This run uses the IHP SG13G2 PDK with a modified .lib file. The gates' delay, capacitance and power values were changed, so the results differ from those of the original IHP SG13G2. The other PDK files (.lef, .gds, wire RC) are unchanged.

[config.mk]
export PLATFORM = ihp-sg13g2
export DESIGN_NAME = rd_ptr_ctrl
export DESIGN_NICKNAME = d
export VERILOG_FILES = /design/src/rtl/fifo_pkg.sv /design/src/rtl/ptr_sync.sv /design/src/rtl/rd_ptr_ctrl.sv
export SDC_FILE = /design/constraint.sdc
export NUM_CORES = 1
export LEC_CHECK = 0
export BUFFER_PORTS_ARGS = -buffer_cell sg13g2_buf_1
export CAP_MARGIN = 30
export CORE_MARGIN = 18
export CORE_UTILIZATION = 52
export CTS_BUF_LIST = sg13g2_buf_4 sg13g2_buf_8
export CTS_CLUSTER_DIAMETER = 50
export DETAILED_ROUTE_END_ITERATION = 16
export LIB_FILES = /design/modified/sg13g2_stdcell_typ_1p20V_25C.lib
export PLACE_DENSITY = 0.78
export SYNTH_ARGS = -nofsm -noshare
export SYNTH_HDL_FRONTEND = slang
export SYNTH_SLANG_ARGS = --single-unit
[constraint.sdc]
create_clock -name rclk -period 2.95 [get_ports rclk]
set_input_delay 0.295 -clock rclk [delete_from_list [all_inputs] [get_ports rclk]]
set_output_delay 0.295 -clock rclk [all_outputs]
set_load 0.01 [all_outputs]
[src/rtl/fifo_pkg.sv]
// Shared async-FIFO helpers: pointer widths from depth and Gray/binary conversion.
package fifo_pkg;

    // Widest pointer the conversion helpers support; callers cast to their own width.
    localparam int unsigned GRAY_MAX_W = 32;

    // RAM address width for a given depth (at least one bit).
    function automatic int unsigned addr_w_of(input int unsigned depth);
        return (depth < 2) ? 1 : $clog2(depth);
    endfunction

    // Pointer width including the wrap bit.
    function automatic int unsigned ptr_w_of(input int unsigned depth);
        return addr_w_of(depth) + 1;
    endfunction

    // Binary to reflected Gray code.
    function automatic logic [GRAY_MAX_W-1:0] bin2gray(input logic [GRAY_MAX_W-1:0] bin);
        return bin ^ (bin >> 1);
    endfunction

    // Reflected Gray code to binary; zero upper bits stay zero, so narrow pointers convert correctly.
    function automatic logic [GRAY_MAX_W-1:0] gray2bin(input logic [GRAY_MAX_W-1:0] gray);
        logic [GRAY_MAX_W-1:0] bin;
        bin[GRAY_MAX_W-1] = gray[GRAY_MAX_W-1];
        for (int i = int'(GRAY_MAX_W) - 2; i >= 0; i--) begin
            bin[i] = bin[i+1] ^ gray[i];
        end
        return bin;
    endfunction

endpackage

[src/rtl/ptr_sync.sv]
// Multi-flop synchronizer bringing a Gray pointer into the read clock domain.
module ptr_sync #(
    parameter int unsigned WIDTH  = 4,
    parameter int unsigned STAGES = 2
) (
    input  logic             rclk,
    input  logic             reset,
    input  logic [WIDTH-1:0] d_i,
    output logic [WIDTH-1:0] q_o
);

    logic [WIDTH-1:0] sync_q [STAGES];

    // Shift chain; stage 0 samples the asynchronous pointer directly.
    always_ff @(posedge rclk) begin
        if (reset) begin
            for (int i = 0; i < int'(STAGES); i++) begin
                sync_q[i] <= '0;
            end
        end else begin
            sync_q[0] <= d_i;
            for (int i = 1; i < int'(STAGES); i++) begin
                sync_q[i] <= sync_q[i-1];
            end
        end
    end

    assign q_o = sync_q[STAGES-1];

endmodule

[src/rtl/rd_ptr_ctrl.sv]
// Read-side pointer controller for the async FIFO with integrated write-pointer sync.
module rd_ptr_ctrl
    import fifo_pkg::*;
#(
    parameter  int unsigned DEPTH       = 8,
    parameter  int unsigned SYNC_STAGES = 2,
    parameter  int unsigned AE_THRESH   = 1,
    localparam int unsigned ADDR_W      = addr_w_of(DEPTH),
    localparam int unsigned PTR_W       = ptr_w_of(DEPTH)
) (
    input  logic              rclk,
    input  logic              reset,
    input  logic              r_en,
    input  logic [PTR_W-1:0]  gray_w_ptr_async,
    input  logic              underflow_clr,
    output logic [ADDR_W-1:0] rd_addr,
    output logic              rd_fire,
    output logic [PTR_W-1:0]  gray_r_ptr,
    output logic              empty,
    output logic              almost_empty,
    output logic [PTR_W-1:0]  level,
    output logic              underflow
);

    // Reject parameter sets the pointer arithmetic cannot support.
    if (DEPTH < 2 || (DEPTH & (DEPTH - 1)) != 0) begin : g_bad_depth
        $error("rd_ptr_ctrl: DEPTH must be a power of two >= 2");
    end
    if (SYNC_STAGES < 2) begin : g_bad_sync
        $error("rd_ptr_ctrl: SYNC_STAGES must be >= 2");
    end
    if (AE_THRESH >= DEPTH) begin : g_bad_ae
        $error("rd_ptr_ctrl: AE_THRESH must be below DEPTH");
    end

    logic [PTR_W-1:0] bin_r_ptr_q;
    logic [PTR_W-1:0] bin_r_ptr_d;
    logic [PTR_W-1:0] gray_r_ptr_q;
    logic [PTR_W-1:0] gray_r_ptr_d;
    logic             underflow_q;
    logic             underflow_d;

    logic [PTR_W-1:0] gray_w_sync;
    logic [PTR_W-1:0] bin_w_sync;
    logic [PTR_W-1:0] bin_r_inc;
    logic [PTR_W-1:0] level_c;
    logic             empty_c;
    logic             fire_c;

    ptr_sync #(
        .WIDTH  (PTR_W),
        .STAGES (SYNC_STAGES)
    ) u_w_sync (
        .rclk  (rclk),
        .reset (reset),
        .d_i   (gray_w_ptr_async),
        .q_o   (gray_w_sync)
    );

    // Status derived purely from registered pointers; only rd_fire sees r_en.
    always_comb begin
        bin_w_sync = PTR_W'(gray2bin(GRAY_MAX_W'(gray_w_sync)));
        level_c    = bin_w_sync - bin_r_ptr_q;
        empty_c    = (bin_r_ptr_q == bin_w_sync);
        fire_c     = r_en & ~empty_c;
    end

    // Next-state: advance both pointers on an accepted read, track underflow (set beats clear).
    always_comb begin
        bin_r_inc    = bin_r_ptr_q + PTR_W'(1);
        bin_r_ptr_d  = bin_r_ptr_q;
        gray_r_ptr_d = gray_r_ptr_q;
        underflow_d  = underflow_q;
        if (fire_c) begin
            bin_r_ptr_d  = bin_r_inc;
            gray_r_ptr_d = PTR_W'(bin2gray(GRAY_MAX_W'(bin_r_inc)));
        end
        if (underflow_clr) begin
            underflow_d = 1'b0;
        end
        if (r_en && empty_c) begin
            underflow_d = 1'b1;
        end
    end

    // Pointer and flag registers; reset takes priority over any read.
    always_ff @(posedge rclk) begin
        if (reset) begin
            bin_r_ptr_q  <= '0;
            gray_r_ptr_q <= '0;
            underflow_q  <= 1'b0;
        end else begin
            bin_r_ptr_q  <= bin_r_ptr_d;
            gray_r_ptr_q <= gray_r_ptr_d;
            underflow_q  <= underflow_d;
        end
    end

    assign rd_addr      = bin_r_ptr_q[ADDR_W-1:0];
    assign rd_fire      = fire_c;
    assign gray_r_ptr   = gray_r_ptr_q;
    assign empty        = empty_c;
    assign level        = level_c;
    assign almost_empty = (level_c <= PTR_W'(AE_THRESH));
    assign underflow    = underflow_q;

endmodule

[ihp-sg13g2_excerpts/config.mk]
# Excerpt of ihp-sg13g2/config.mk
# A value set with ?= is a default, which the design's own settings replace.
export DONT_USE_CELLS += \
sg13g2_lgcp_1 \
sg13g2_sighold \
sg13g2_slgcp_1 \
sg13g2_dfrbp_2
export CORE_MARGIN ?= 17.5
export PLACE_DENSITY ?= 0.65
export MIN_ROUTING_LAYER    ?= Metal2
export MAX_ROUTING_LAYER    ?= Metal5
[ihp-sg13g2_excerpts/tech.lef]
# Excerpt of ihp-sg13g2/lef/sg13g2_tech.lef
LAYER Metal2
  TYPE ROUTING ;
  DIRECTION VERTICAL ;
  PITCH 0.48 ;
  WIDTH 0.20 ;
END Metal2
LAYER Metal3
  TYPE ROUTING ;
  DIRECTION HORIZONTAL ;
  PITCH 0.42 ;
  WIDTH 0.20 ;
END Metal3
LAYER Metal4
  TYPE ROUTING ;
  DIRECTION VERTICAL ;
  PITCH 0.48 ;
  WIDTH 0.20 ;
END Metal4
LAYER Metal5
  TYPE ROUTING ;
  DIRECTION HORIZONTAL ;
  PITCH 0.42 ;
  WIDTH 0.20 ;
END Metal5
# Excerpt of ihp-sg13g2/lef/sg13g2_stdcell.lef
SITE CoreSite
  CLASS CORE ;
  SIZE 0.48 BY 3.78 ;
END CoreSite
[ihp-sg13g2_excerpts/setRC.tcl]
# Excerpt of ihp-sg13g2/setRC.tcl
# Resistance in kohm and capacitance in pF, per um of wire. Final timing uses extracted values instead.
set_layer_rc -layer Metal2 -resistance 2.53519E-03 -capacitance 1.69121E-04
set_layer_rc -layer Metal3 -resistance 1.54329E-03 -capacitance 1.82832E-04
set_layer_rc -layer Metal4 -resistance 6.31424E-04 -capacitance 1.66454E-04
set_layer_rc -layer Metal5 -resistance 6.84051E-04 -capacitance 8.57431E-05
set_wire_rc -signal -resistance 2.07259E-03 -capacitance 1.73072E-04
set_wire_rc -clock -resistance 2.48603E-03 -capacitance 1.44812E-04
[ihp-sg13g2_excerpts/modified/cells.lib]
/* modified .lib: these are not the original PDK's values */
/* An excerpt, not the whole library; the values are the modified ones that the flow read. Cells:
   for some kinds of gate, the type with the most instances after synthesis (run 1). It also covers
   part of the worst setup path after layout (run 1). Some of that path's arcs have their delay
   table, with only the index points near the path's slews and loads. Where several tables fit an
   arc's edges, the slowest sets its delay; tables that set no delay on this path are left out.
   Further tables are examples, with their first few index points only. Other cells, attributes and
   tables are omitted. */
/* /design/modified/sg13g2_stdcell_typ_1p20V_25C.lib (modified) */
library (sg13g2_stdcell_typ_1p20V_25C) {
  delay_model : table_lookup;
  capacitive_load_unit (1,pf);
  leakage_power_unit : "1pW";
  time_unit : "1ns";
  voltage_unit : "1V";
  nom_voltage : 1.2;
  power_lut_template (POWER_7x7ds1) {
    variable_1 : input_transition_time;
    variable_2 : total_output_net_capacitance;
  }
  lu_table_template (TIMING_DELAY_7x7ds1) {
    variable_1 : input_net_transition;
    variable_2 : total_output_net_capacitance;
  }
  power_lut_template (passive_POWER_7x1ds1) {
    variable_1 : input_transition_time;
  }
  cell (sg13g2_a21oi_1) {
    area : 9.072;
    cell_leakage_power : 238.112;
    pin (Y) {
      direction : "output";
      function : "!((A1*A2)+B1)";
    }
    pin (A1) {
      direction : "input";
      capacitance : 0.00352629;
    }
    pin (A2) {
      direction : "input";
      capacitance : 0.0035679;
    }
    pin (B1) {
      direction : "input";
      capacitance : 0.0033676;
    }
  }
  cell (sg13g2_a21oi_2) {
    area : 14.5152;
    pin (Y) {
      direction : "output";
      function : "!((A1*A2)+B1)";
      timing () {
        related_pin : "A2";
        timing_sense : negative_unate;
        timing_type : combinational;
        cell_rise (TIMING_DELAY_7x7ds1) {
          index_1 ("0.0186, 0.0966, 0.174, 0.3294");
          index_2 ("0.001, 0.0468");
          values ( \
            "0.0968913, 0.352874", \
            "0.149242, 0.415826", \
            "0.179617, 0.468713", \
            "0.218582, 0.562134" \
          );
        }
      }
    }
    pin (A1) {
      direction : "input";
      capacitance : 0.00680126;
    }
    pin (A2) {
      direction : "input";
      capacitance : 0.00711393;
    }
    pin (B1) {
      direction : "input";
      capacitance : 0.00659893;
    }
  }
  cell (sg13g2_and3_1) {
    area : 12.7008;
    cell_leakage_power : 162.795;
    pin (X) {
      direction : "output";
      function : "(A*B*C)";
      timing () {
        related_pin : "A";
        timing_sense : positive_unate;
        timing_type : combinational;
        cell_rise (TIMING_DELAY_7x7ds1) {
          index_1 ("0.0186, 0.0966");
          index_2 ("0.001, 0.0234");
          values ( \
            "0.166316, 0.30619", \
            "0.225145, 0.365963" \
          );
        }
      }
    }
    pin (A) {
      direction : "input";
      capacitance : 0.00233286;
    }
    pin (B) {
      direction : "input";
      capacitance : 0.00231326;
    }
    pin (C) {
      direction : "input";
      capacitance : 0.00232068;
    }
  }
  cell (sg13g2_buf_1) {
    area : 7.2576;
    cell_leakage_power : 167.682;
    pin (X) {
      direction : "output";
      function : "A";
    }
    pin (A) {
      direction : "input";
      capacitance : 0.00237656;
    }
  }
  cell (sg13g2_buf_2) {
    area : 9.072;
    pin (X) {
      direction : "output";
      function : "A";
      timing () {
        related_pin : "A";
        timing_sense : positive_unate;
        timing_type : combinational;
        cell_fall (TIMING_DELAY_7x7ds1) {
          index_1 ("0.0186, 0.0966, 0.174");
          index_2 ("0.001, 0.0468");
          values ( \
            "0.0891296, 0.178949", \
            "0.1421, 0.233818", \
            "0.176926, 0.271424" \
          );
        }
      }
    }
    pin (A) {
      direction : "input";
      capacitance : 0.00275022;
    }
  }
  cell (sg13g2_dfrbpq_1) {
    area : 48.9888;
    cell_leakage_power : 617.724;
    pin (Q) {
      direction : "output";
      function : "IQ";
    }
    pin (CLK) {
      direction : "input";
      capacitance : 0.00315744;
      internal_power () {
        rise_power (passive_POWER_7x1ds1) {
          index_1 ("0.0186, 0.0966");
          values ( \
            "0.0123724, 0.0119398" \
          );
        }
      }
    }
    pin (D) {
      direction : "input";
      capacitance : 0.00161837;
    }
    pin (RESET_B) {
      direction : "input";
      capacitance : 0.00579879;
    }
    ff (IQ,IQN) {
      clear : "RESET_B'";
      clocked_on : "CLK";
      next_state : "D";
    }
  }
  cell (sg13g2_dfrbpq_2) {
    area : 50.8032;
    pin (Q) {
      direction : "output";
      function : "IQ";
      timing () {
        related_pin : "CLK";
        timing_sense : non_unate;
        timing_type : rising_edge;
        cell_rise (TIMING_DELAY_7x7ds1) {
          index_1 ("0.0186, 0.0966, 0.174");
          index_2 ("0.001, 0.0468, 0.078");
          values ( \
            "0.27969, 0.399539, 0.472283", \
            "0.342397, 0.462231, 0.534919", \
            "0.385294, 0.505102, 0.577721" \
          );
        }
      }
    }
    pin (CLK) {
      direction : "input";
      capacitance : 0.00316813;
    }
    pin (D) {
      direction : "input";
      capacitance : 0.00162254;
    }
    pin (RESET_B) {
      direction : "input";
      capacitance : 0.00584902;
    }
    ff (IQ,IQN) {
      clear : "RESET_B'";
      clocked_on : "CLK";
      next_state : "D";
    }
  }
  cell (sg13g2_inv_1) {
    area : 5.4432;
    cell_leakage_power : 141.757;
    pin (Y) {
      direction : "output";
      function : "!(A)";
      timing () {
        related_pin : "A";
        timing_sense : negative_unate;
        timing_type : combinational;
        cell_rise (TIMING_DELAY_7x7ds1) {
          index_1 ("0.0186, 0.0966, 0.174");
          index_2 ("0.001, 0.0234, 0.039");
          values ( \
            "0.037839, 0.15621, 0.235772", \
            "0.0732935, 0.234377, 0.317109", \
            "0.0910051, 0.296295, 0.388676" \
          );
        }
      }
    }
    pin (A) {
      direction : "input";
      capacitance : 0.00346961;
    }
  }
  cell (sg13g2_mux2_1) {
    area : 18.144;
    cell_leakage_power : 369.509;
    pin (X) {
      direction : "output";
      function : "(!S*A0)+(S*A1)";
      timing () {
        related_pin : "S";
        timing_sense : negative_unate;
        timing_type : combinational;
        when : "(A0 * !A1)";
        cell_fall (TIMING_DELAY_7x7ds1) {
          index_1 ("0.0966, 0.174, 0.3294");
          index_2 ("0.001, 0.0234, 0.039");
          values ( \
            "0.300986, 0.416495, 0.47993", \
            "0.338216, 0.453518, 0.517214", \
            "0.391619, 0.507085, 0.570607" \
          );
        }
      }
    }
    pin (A0) {
      direction : "input";
      capacitance : 0.00261372;
    }
    pin (A1) {
      direction : "input";
      capacitance : 0.00271153;
    }
    pin (S) {
      direction : "input";
      capacitance : 0.00474729;
    }
  }
  cell (sg13g2_nand3_1) {
    area : 9.072;
    cell_leakage_power : 109.853;
    pin (Y) {
      direction : "output";
      function : "!(A*B*C)";
      timing () {
        related_pin : "A";
        timing_sense : negative_unate;
        timing_type : combinational;
        cell_rise (TIMING_DELAY_7x7ds1) {
          index_1 ("0.0186, 0.0966");
          index_2 ("0.001, 0.0234");
          values ( \
            "0.0333042, 0.116203", \
            "0.0640825, 0.172078" \
          );
        }
      }
    }
    pin (A) {
      direction : "input";
      capacitance : 0.00305256;
    }
    pin (B) {
      direction : "input";
      capacitance : 0.00319006;
    }
    pin (C) {
      direction : "input";
      capacitance : 0.00315792;
    }
  }
  cell (sg13g2_nor2_2) {
    area : 10.8864;
    pin (Y) {
      direction : "output";
      function : "!(A+B)";
      timing () {
        related_pin : "B";
        timing_sense : negative_unate;
        timing_type : combinational;
        cell_fall (TIMING_DELAY_7x7ds1) {
          index_1 ("0.174, 0.3294, 0.6408");
          index_2 ("0.001, 0.0234");
          values ( \
            "0.0753018, 0.174939", \
            "0.0938959, 0.233049", \
            "0.117443, 0.313951" \
          );
        }
      }
    }
    pin (A) {
      direction : "input";
      capacitance : 0.00719612;
    }
    pin (B) {
      direction : "input";
      capacitance : 0.00694936;
    }
  }
  cell (sg13g2_nor3_1) {
    area : 9.072;
    cell_leakage_power : 176.856;
    pin (Y) {
      direction : "output";
      function : "!(A+B+C)";
      internal_power () {
        related_pin : "C";
        rise_power (POWER_7x7ds1) {
          index_1 ("0.0186, 0.0966, 0.174");
          index_2 ("0.001, 0.0234, 0.039");
          values ( \
            "0.00557508, 0.00618834, 0.00617626", \
            "0.00532172, 0.0057857, 0.005814", \
            "0.00554275, 0.00568104, 0.00571043" \
          );
        }
      }
    }
    pin (A) {
      direction : "input";
      capacitance : 0.00373362;
    }
    pin (B) {
      direction : "input";
      capacitance : 0.0037476;
    }
    pin (C) {
      direction : "input";
      capacitance : 0.00359446;
    }
  }
  cell (sg13g2_o21ai_1) {
    area : 9.072;
    cell_leakage_power : 145.636;
    pin (Y) {
      direction : "output";
      function : "!((A1+A2)*B1)";
      timing () {
        related_pin : "A1";
        timing_sense : negative_unate;
        timing_type : combinational;
        cell_rise (TIMING_DELAY_7x7ds1) {
          index_1 ("0.0186, 0.0966");
          index_2 ("0.001, 0.0234");
          values ( \
            "0.0828835, 0.277297", \
            "0.118232, 0.31748" \
          );
        }
      }
    }
    pin (A1) {
      direction : "input";
      capacitance : 0.00357384;
    }
    pin (A2) {
      direction : "input";
      capacitance : 0.00354104;
    }
    pin (B1) {
      direction : "input";
      capacitance : 0.00340221;
    }
  }
  cell (sg13g2_or3_1) {
    area : 12.7008;
    cell_leakage_power : 193.858;
    pin (X) {
      direction : "output";
      function : "(A+B+C)";
      timing () {
        related_pin : "A";
        timing_sense : positive_unate;
        timing_type : combinational;
        cell_rise (TIMING_DELAY_7x7ds1) {
          index_1 ("0.0186, 0.0966, 0.174");
          index_2 ("0.001, 0.0234, 0.039");
          values ( \
            "0.0684298, 0.140129, 0.186461", \
            "0.111769, 0.183886, 0.230176", \
            "0.141233, 0.214508, 0.260758" \
          );
        }
      }
    }
    pin (A) {
      direction : "input";
      capacitance : 0.00347627;
    }
    pin (B) {
      direction : "input";
      capacitance : 0.00338702;
    }
    pin (C) {
      direction : "input";
      capacitance : 0.00322013;
    }
  }
  cell (sg13g2_tiehi) {
    area : 7.2576;
    cell_leakage_power : 70.8406;
    pin (L_HI) {
      direction : "output";
      function : "1";
    }
  }
  cell (sg13g2_xnor2_1) {
    area : 14.5152;
    cell_leakage_power : 360.319;
    pin (Y) {
      direction : "output";
      function : "!(A^B)";
      timing () {
        related_pin : "A";
        timing_sense : non_unate;
        timing_type : combinational;
        cell_rise (TIMING_DELAY_7x7ds1) {
          index_1 ("0.0186, 0.0966, 0.174");
          index_2 ("0.001, 0.0234, 0.039");
          values ( \
            "0.0772425, 0.264709, 0.392413", \
            "0.116352, 0.310388, 0.438608", \
            "0.140647, 0.349841, 0.479169" \
          );
        }
      }
      internal_power () {
        related_pin : "B";
        rise_power (POWER_7x7ds1) {
          index_1 ("0.0186, 0.0966");
          index_2 ("0.001, 0.0234, 0.039");
          values ( \
            "0.0163866, 0.0163185, 0.0159467", \
            "0.015692, 0.0160167, 0.0159378" \
          );
        }
      }
    }
    pin (A) {
      direction : "input";
      capacitance : 0.00697102;
    }
    pin (B) {
      direction : "input";
      capacitance : 0.0063095;
    }
  }
}
Results with the modified .lib:
Word-level counts from Yosys, hierarchy flattened
Memories as Yosys holds them, arrays and structs flattened.
Index checks and enable logic that the tools add are counted.

operators by class
  equal/unequal tests = 1
  reduce and logical (&&, ||, !) cells = 2
  $lt $le $gt $ge = 1
  multiplexer cells = 7
  add/sub/neg operators = 2
  bitwise gates (word level) = 8

operator list
  operator             number
  $mux 4               2
  $mux 1               5
  $add 4x1->4 const B  1
  $eq 4x4->1           1
  $le 4x1->1 const B   1
  $sub 4x4->4          1
  $xor 4x3->4          1
  $xor 1x1->1          3
  $or 1x1->1           2
  $reduce_bool 2->1    1
  $and 1x1->1          1
  $logic_and 1x1->1    1
  $not 1->1            1

storage, ports and cells
  register bits = 9
  memories = 1
  memory bits (writable) = 8
  input port bits = 8

memories
  name             depth  width  rd ports  clocked after memory_dff  wr ports  line            RTL
  u_w_sync.sync_q  2      4      2         0                         2         ptr_sync.sv:12  logic [WIDTH-1:0] sync_q [STAGES];

Longest topological paths before layout
Gate-level depths: netlist (run 1).

  depth after elaboration = 6
  depth in mapped cells = 10
  mapped depth without buffers = 7

Modules after synthesis
From an unflattened synthesis (run 1), not the netlist that was laid out.

second synthesis, totals
  cells, all modules = 109
  area total of the unflattened synthesis = 1774.4 sq um

modules (own cells, without submodules)
  module       instances  area an instance (sq um)  sequential area each (sq um)  cells each
  rd_ptr_ctrl  1          1199.2                    391.9                         87
  ptr_sync     1          575.2                     391.9                         22

Worst setup path after synthesis (run 1)
No wires, ideal clock.

  kind = reg2reg
  start point = memory u_w_sync.sync_q[1][2], in the netlist u_w_sync.sync_q[0][6]
  end point = register underflow_q, in the netlist underflow
  path slack = -0.014 ns
  data arrival time = 2.752 ns
  stages on the path, launching flop included = 10
  required time = 2.737 ns
  cells stage by stage = dfrbpq_1 > xnor2_1 > mux2_1 > o21ai_1 > buf_4 > xnor2_1 > mux2_2 > buf_8 > a21oi_2 > a21o_1

RTL lines
  what                  line               RTL
  start, declared       ptr_sync.sv:12
  end signal, assigned  rd_ptr_ctrl.sv:95  underflow_q <= underflow_d;
  end, declared         rd_ptr_ctrl.sv:40  logic underflow_q;

Use of the excerpt's cells after synthesis (run 1)
instances and area
  library cell      number  area (sq um)
  nor3_1            20      181.4
  dfrbpq_1          16      783.8
  nand3_1           14      127.0
  a21oi_1           11      99.8
  inv_1             10      54.4
  xnor2_1           9       130.6
  o21ai_1           8       72.6
  buf_1             7       50.8
  mux2_1            6       108.9
  a21oi_2           2       29.0
  and3_1            2       25.4
  or3_1             1       12.7
  buf_2             1       9.1
  tiehi             1       7.3
  other types (13)  41      428.2
  all cells         149     2121.0

Cell delays on the worst setup path of the routed design (run 1)
Extracted parasitics: loads include the wires, and delays are computed at the effective capacitance, not at the whole load.

start of the path
  kind = reg2out
  clock arrival at the launching flip-flop = 0.2892 ns

arcs
  library cell  arc     edge in and out  wire delay to the input (ns)  input transition (ns)  output load (pF)  arc delay (ns)
  dfrbpq_2      CLK->Q  rise->rise       0.0000                        0.0526                 0.0122            0.3362
  xnor2_1       A->Y    rise->rise       0.0001                        0.0643                 0.0119            0.1929
  mux2_1        S->X    rise->fall       0.0001                        0.1797                 0.0043            0.3570
  o21ai_1       A1->Y   fall->rise       0.0000                        0.0686                 0.0202            0.2748
  xnor2_1       B->Y    rise->rise       0.0004                        0.2827                 0.0110            0.2722
  mux2_2        S->X    rise->fall       0.0002                        0.2192                 0.0156            0.4351
  a21oi_2       A2->Y   fall->rise       0.0003                        0.0991                 0.0169            0.2432
  nor2_2        B->Y    rise->fall       0.0003                        0.2703                 0.0067            0.1184
  buf_2         A->X    fall->fall       0.0001                        0.1098                 0.0124            0.1709

at the end point
  data arrival time = 2.6913 ns
  required time = 2.6550 ns
  path slack = -0.0363 ns

Results with the modified .lib:
==> results of run 1 <==
[flip-flops by register name, summed over array words and instances, names as in the netlist]
signal           flops
bin_r_ptr_q          4
gray_r_ptr           3
u_w_sync.sync_q      8
underflow            1
[report_power, final]
part | internal [W] | switching, W | total [W]
sequential | 0.000383 | 0.0000157 | 0.000399
combinational | 0.000286 | 0.000241 | 0.000528
clock | 0.0000882 | 0.0000599 | 0.000148
total | 0.000757 | 0.000317 | 0.00107
[cell usage after synthesis (2+ instances only)]
cell type | count | area, um^2
buf_1 | 7 | 50.8
nand3_1 | 14 | 127
inv_1 | 10 | 54.4
dfrbpq_1 | 16 | 784
and3_1 | 2 | 25.4
xor2_1 | 3 | 43.5
nor2b_1 | 10 | 90.7
o21ai_1 | 8 | 72.6
xnor2_1 | 9 | 131
nor2_1 | 9 | 65.3
mux2_1 | 6 | 109
nand2b_1 | 2 | 18.1
nand2_1 | 6 | 43.5
buf_8 | 2 | 47.2
a21o_1 | 2 | 25.4
a21oi_2 | 2 | 29.0
nand3b_1 | 2 | 25.4
a21oi_1 | 11 | 99.8
nor3_1 | 20 | 181
[routing by layer]
metal	vias up	wire [um]	GRT usage [%]	share of wire, %
Metal1	618	-	-	-
Metal2	525	2290	18.0	56
Metal3	36	1570	8.89	39
Metal4	0	194	0	4.8
Metal5	-	0	0	0
[path summary, 6_finish.rpt]
kind                                             from               endpoint  slack (ns)  depth (start not counted)
worst max-delay path            u_w_sync.sync_q[0][6]                rd_fire       -0.04                          8
worst max register to register  u_w_sync.sync_q[0][6]              underflow        0.26                          8
worst min register to register  u_w_sync.sync_q[0][1]  u_w_sync.sync_q[0][5]        0.45                          1
worst min-delay path              gray_w_ptr_async[3]  u_w_sync.sync_q[0][3]        0.23                          2
[cells by family after synthesis]
logic type / synth area share [%]
xor gates and xnor gates: 8.21
buffers and inverters: 8.30
other: 0.342
DFF: 37.0
muxes: 6.07
AOI/OAI and AO/OA: 11.4
and+or+nand+nor: 28.7
[layout by cell type (no fill, tap or decap), drive strengths merged]
| cell | netlist | final |
|---|---|---|
| and2 | 1 | 1 |
| nor2b | 10 | 10 |
| inv | 10 | 13 |
| xnor2 | 9 | 9 |
| tiehi | 1 | 16 |
| nor4 | 1 | 1 |
| mux2 | 7 | 7 |
| nand3b | 2 | 2 |
| a221oi | 1 | 1 |
| a21o | 2 | 2 |
| and3 | 2 | 2 |
| nor3 | 20 | 20 |
| nand2 | 6 | 6 |
| nand2b | 2 | 2 |
| a21oi | 13 | 13 |
| o21ai | 8 | 8 |
| buf | 11 | 53 |
| xor2 | 3 | 3 |
| nand3 | 14 | 14 |
| nor2 | 9 | 9 |
| or3 | 1 | 1 |
| dfrbpq | 16 | 16 |
[per-stage QoR]
stage / setup TNS [ns] / area, um^2 / hold slack, ns / power, W
after CTS: -0.00207 / 2530 / 0.219 / 0.00104
after global placement: 0 / 2380 / 0.426 / 0.000862
final: -0.0363 / 2590 / 0.226 / 0.00107
after floorplan: 0 / 2230 / 0.423 / 0.000760
after global routing: -0.918 / 2590 / 0.196 / 0.00114
after detailed placement: 0 / 2380 / 0.428 / 0.000872
[repair_timing]
item | CTS | global route
hold buffers | 0 | 0
gates resized for setup | 3 | 9
setup buffers | 8 | 6
pin swaps | 5 | 5
setup endpoints to repair | 4 | 10
[area by class of cell]
class,instances,area [um^2]
timing repair buffer,48,372
sequential,16,789
inverter,10,54.4
clock buffer,5,72.6
clock inverter,3,16.3
multi-input combinational,111,1170
tie,16,116
fill,198,1240
==> results by group, run 1 <==
Yosys
  – Synth Cell Area: 0.00212 mm^2
  – Mean Syn Cell Area: 14.2 um^2
  – Prevailing post-synth register cell: dfrbpq_1
  – Distinct cell type count after synthesis: 27
  – Syn. warnings: 1
  – Syn Inst Count: 149
  – Synth Register Bits: 16
  – Post-synthesis sequential area ratio: 37.0%

Floorplan
  – Area of the die: 0.00997 mm^2
  – Num rows: 16
  – Num tapcells: 0
  – Initial Utilization: 55.4%
  – Core Area: 0.00383 mm^2
  – Boundary pin count: 23
  – Die height: 99.9 um
  – Die Width: 99.9 um

Global routing
  – Largest net degree at the start of global routing: 9
  – Number of global-route vias before repair: 1147
  – Global-route wire length before repair: 6630 um
  – GR Util All Layers: 6.43%
  – Grt ovf: 0
  – Number of antenna violations at the first check in global routing: 0

Power and ir drop
  – PwrDens: 415 mW/mm^2
  – Leak: 119 nW
  – VDD IR max: 0.00238 V

Routing
  – Via count: 1179
  – Drt total wl: 4050 um
  – Starting DRT DRC Count: 163
  – DRC: 0
  – TritonRoute pass-1 iters: 4
  – Via-to-Cell Ratio: 5.64
  – Antenna Nets Post-Route: 0
  – WL/cell: 19.4 um

Run status
  – Outcome: complete, but fails checks
  – Failing checks: negative setup slack

STA
  – Final Max Tran Viols: 0
  – Rel. slew slack: 83.4%
  – Clock skew: 0.0142 ns
  – Final setup fails: 1
  – RSZ-0062 raised after global routing: true
  – Worst Tran Pin Value: 0.416 ns
  – Tmin final: 2.99 ns
  – Final Hold Vio Count: 0
  – Setup WS post-layout: -0.0363 ns
  – Max Fclk: 335 MHz
  – Max-fanout violation count: 0
  – Fin crit share: 101%

Clock tree
  – Total CTS buffers: 5
  – Worst-case clock buffer depth: 2
  – Clk Latency, worst-skew pair: 0.30 ns
  – CTS tree: done
  – H-tree depth: 2
  – Clock Pin Slew Worst Setup and Hold Paths: 0.06 ns
  – CTS root buffer: buf_4
  – Clock Sinks: 16

Layout
  – Finished Layout Cells: 209
  – Total Nets Final: 216
  – Layout area overhead: 22.0%
  – Layout cell share with drive strength beyond 1: 9.57%
  – # diodes: 0
  – Final Core Density: 67.5%

Worst setup path
  – CP peak stage delay: 0.44 ns
  – Worst path most repeated cell: xnor2_1
  – Startpoint types: flop
  – Critical Path RT: 2.65 ns
  – Crit. End Element: output pin
  – Crit-path leading delay family: multiplexers
  – Arrival @ worst endpoint: 2.69 ns
  – Cells along the critical path: xnor2_1 -> mux2_1 -> o21ai_1 -> xnor2_1 -> mux2_2 -> a21oi_2 -> nor2_2 -> buf_2
  – Critical path fanouts, max: 3
  – Critical path's slowest cell: mux2_2
  – Setup CP Type: flop to output pin
  – Worst path bufs/invs: 1

Placement
  – Setup slack at placement: 0.184 ns
  – IO Port Bufs: 22
  – Gp weighted congestion: 0.464
  – Dpl hpwl: 2960 um
  – Placed insts: 190

Flow run
  – Max Cap Viol: 0

Worst hold path
  – Hold Crit Class: input port to flop
No activity file was read; power rests on OpenSTA's default activity.
==> run 2, diff against run 1 <==
--- a/config.mk
+++ b/config.mk
@@ -8,12 +8,11 @@
 export BUFFER_PORTS_ARGS = -buffer_cell sg13g2_buf_1
 export CAP_MARGIN = 30
 export CORE_MARGIN = 18
-export CORE_UTILIZATION = 52
+export CORE_UTILIZATION = 25
 export CTS_BUF_LIST = sg13g2_buf_4 sg13g2_buf_8
 export CTS_CLUSTER_DIAMETER = 50
 export DETAILED_ROUTE_END_ITERATION = 16
 export LIB_FILES = /design/modified/sg13g2_stdcell_typ_1p20V_25C.lib
-export PLACE_DENSITY = 0.78
 export SYNTH_ARGS = -nofsm -noshare
 export SYNTH_HDL_FRONTEND = slang
 export SYNTH_SLANG_ARGS = --single-unit
Results with the modified .lib:
==> results by group, run 2 (synthesis gave the netlist of run 1 again) <==
Run status
  – Outcome: finished clean

Floorplan
  – Num rows: 24 (+8)
  – Area of the die: 0.0164 mm^2 (+65%)
  – Initial Utilization: 25.5% (-30 points)
  – Die height: 128 um (+28%)
  – Die Width: 128 um (+28%)
  – Core Area: 0.00832 mm^2 (+120%)
  – Num tapcells: 0 (unchanged)
  – Boundary pin count: 23 (unchanged)

Routing
  – Antenna Nets Post-Route: 0 (unchanged)
  – WL/cell: 19.5 um (+0.85%)
  – Drt total wl: 4060 um (+0.37%)
  – Starting DRT DRC Count: 30 (-82%)
  – Via-to-Cell Ratio: 5.35 (-5.2%)
  – DRC: 0 (unchanged)
  – Via count: 1112 (-5.7%)
  – TritonRoute pass-1 iters: 4 (unchanged)

Clock tree
  – Clk Latency, worst-skew pair: 0.29 ns (about the same)
  – H-tree depth: 2 (unchanged)
  – CTS root buffer: buf_4
  – CTS tree: done
  – Clock Sinks: 16 (unchanged)
  – Clock Pin Slew Worst Setup and Hold Paths: 0.06 ns (about the same)
  – Total CTS buffers: 5 (unchanged)
  – CTS Hold Bufs: 0 (unchanged)
  – Worst-case clock buffer depth: 2 (unchanged)

Layout
  – Total Nets Final: 215 (-0.46%)
  – Most flops, register: u_w_sync.sync_q
  – Layout area overhead: 20.4%
  – Largest register FFs: 8 (unchanged)
  – Final Core Density: 30.7% (-37 points)
  – Commonest non-fill, non-tap cell in the layout: buf_1
  – Most frequent cells in the layout: buf_1, nor3_1, tiehi
  – Cell area after layout: 0.00255 mm^2 (-1.3%)
  – # diodes: 0 (unchanged)
  – Layout cell share with drive strength beyond 1: 7.69% (-1.9 points)

Power and ir drop
  – Total Power: 0.00104 W (-2.8%)
  – VDD IR max: 0.00201 V (-16%)
  – Leak: 455 nW (+280%)
  – PwrDens: 409 mW/mm^2 (-1.4%)

STA
  – Clock skew: 0.00825 ns (-0.00592 ns)
  – Max Fclk: 341 MHz (+1.8%)
  – Tmin final: 2.93 ns (-0.0537 ns)
  – Worst Tran Pin Value: 0.384 ns (-0.0316 ns)
  – Final setup fails: 0 (-1)
  – RSZ-0062 raised after global routing: true
  – WHS: 0.232 ns (+0.00666 ns)
  – Max-fanout violation count: 0 (unchanged)
  – Rel. slew slack: 84.7% (+1.3 points)
  – Final Max Tran Viols: 0 (unchanged)
  – Fin crit share: 99.4% (-1.8 points)
  – Final Hold Vio Count: 0 (unchanged)

Worst setup path
  – Critical path's slowest cell: mux2_2
  – CP peak stage delay: 0.44 ns (about the same)
  – Critical path fanouts, max: 3 (unchanged)
  – Crit. End Element: output pin
  – Crit-path leading delay family: multiplexers
  – Worst path most repeated cell: xnor2_1
  – Arrival @ worst endpoint: 2.64 ns (-0.05 ns)
  – Startpoint types: flop
  – Cells along the critical path: xnor2_1 -> buf_1 -> mux2_1 -> o21ai_1 -> xnor2_1 -> mux2_2 -> a21oi_2 -> nor2_1 -> buf_2
  – Setup CP Type: flop to output pin
  – Worst path bufs/invs: 2 (+1)
  – Critical Path RT: 2.65 ns (about the same)

Placement
  – Gp weighted congestion: 0.455 (-1.9%)
  – Dpl hpwl: 3080 um (+4.1%)
  – IO Port Bufs: 22 (unchanged)
  – Placed inst area: 0.00239 mm^2 (+0.31%)

Global routing
  – GR Util All Layers: 3.59% (-2.8 points)
  – Largest net degree at the start of global routing: 9 (unchanged)
  – Number of antenna violations at the first check in global routing: 0 (unchanged)
  – Global-route wire length before repair: 6520 um (-1.6%)
  – Grt ovf: 0 (unchanged)
  – Number of global-route vias before repair: 1059 (-7.7%)

Flow run
  – Max Cap Viol: 0 (unchanged)

Worst hold path
  – Hold Crit Class: input port to flop
-- run 2: area by class of cell --
cell class                      instances  area, um^2
Fill cell                             578        5760
Multi-Input combinational cell        111        1160
Sequential cell                        16         787
Timing Repair Buffer                   47         348
Tie cell                               16         116
Clock buffer                            5        72.6
Inverter                               10        54.4
Clock inverter                          3        16.3
-- run 2: final timing paths --
path | to | depth (start not counted) | slack (ns) | from
worst min register to register | u_w_sync.sync_q[0][4] | 1 | 0.45 | u_w_sync.sync_q[0][0]
worst max register to register | gray_r_ptr[2] | 10 | 0.26 | u_w_sync.sync_q[0][6]
worst max-delay path | rd_fire | 9 | 0.02 | u_w_sync.sync_q[0][6]
worst min-delay path | u_w_sync.sync_q[0][0] | 2 | 0.23 | gray_w_ptr_async[0]
-- run 2: worst reg2reg max path: stages (launching register included) --
cell and delay, ns:
dfrbpq_2 0.34, xnor2_1 0.17, buf_1 0.19, mux2_1 0.31, o21ai_1 0.15, xnor2_1 0.24, buf_1 0.17, buf_1 0.15
mux2_2 0.44, o21ai_1 0.17, nand3_1 0.15
-- run 2: routing by layer --
layer / share of wire [%] / global-route usage [%] / wire length, um / up-vias
Metal1: - / - / - / 623
Metal2: 55 / 9.62 / 2240 / 451
Metal3: 40 / 5.22 / 1640 / 36
Metal4: 4.5 / 0.0883 / 183 / 2
Metal5: 0.12 / 0 / 5 / -
-- run 2: where the power goes --
group | internal [W] | switching [W]
clock network | 0.0000882 | 0.0000591
logic | 0.000267 | 0.000232
registers | 0.000382 | 0.0000156
total | 0.000738 | 0.000307
-- run 2: repair_timing --
action | 4_1_cts | 5_1_grt
setup endpoints to repair | 4 | 10
setup buffers | 5 | 4
pin swaps | 5 | 5
gates resized for setup | 1 | 6
-- run 2: through the flow --
stage | setup TNS [ns] | setup WS, ns | instances
finish | 0 | 0.0174 | 208
global route | -0.469 | -0.171 | 208
CTS | 0 | 0.000991 | 204
detailed placement | 0 | 0.155 | 191
global placement | 0 | 0.225 | 191
floorplan | 0 | 0.0146 | 164
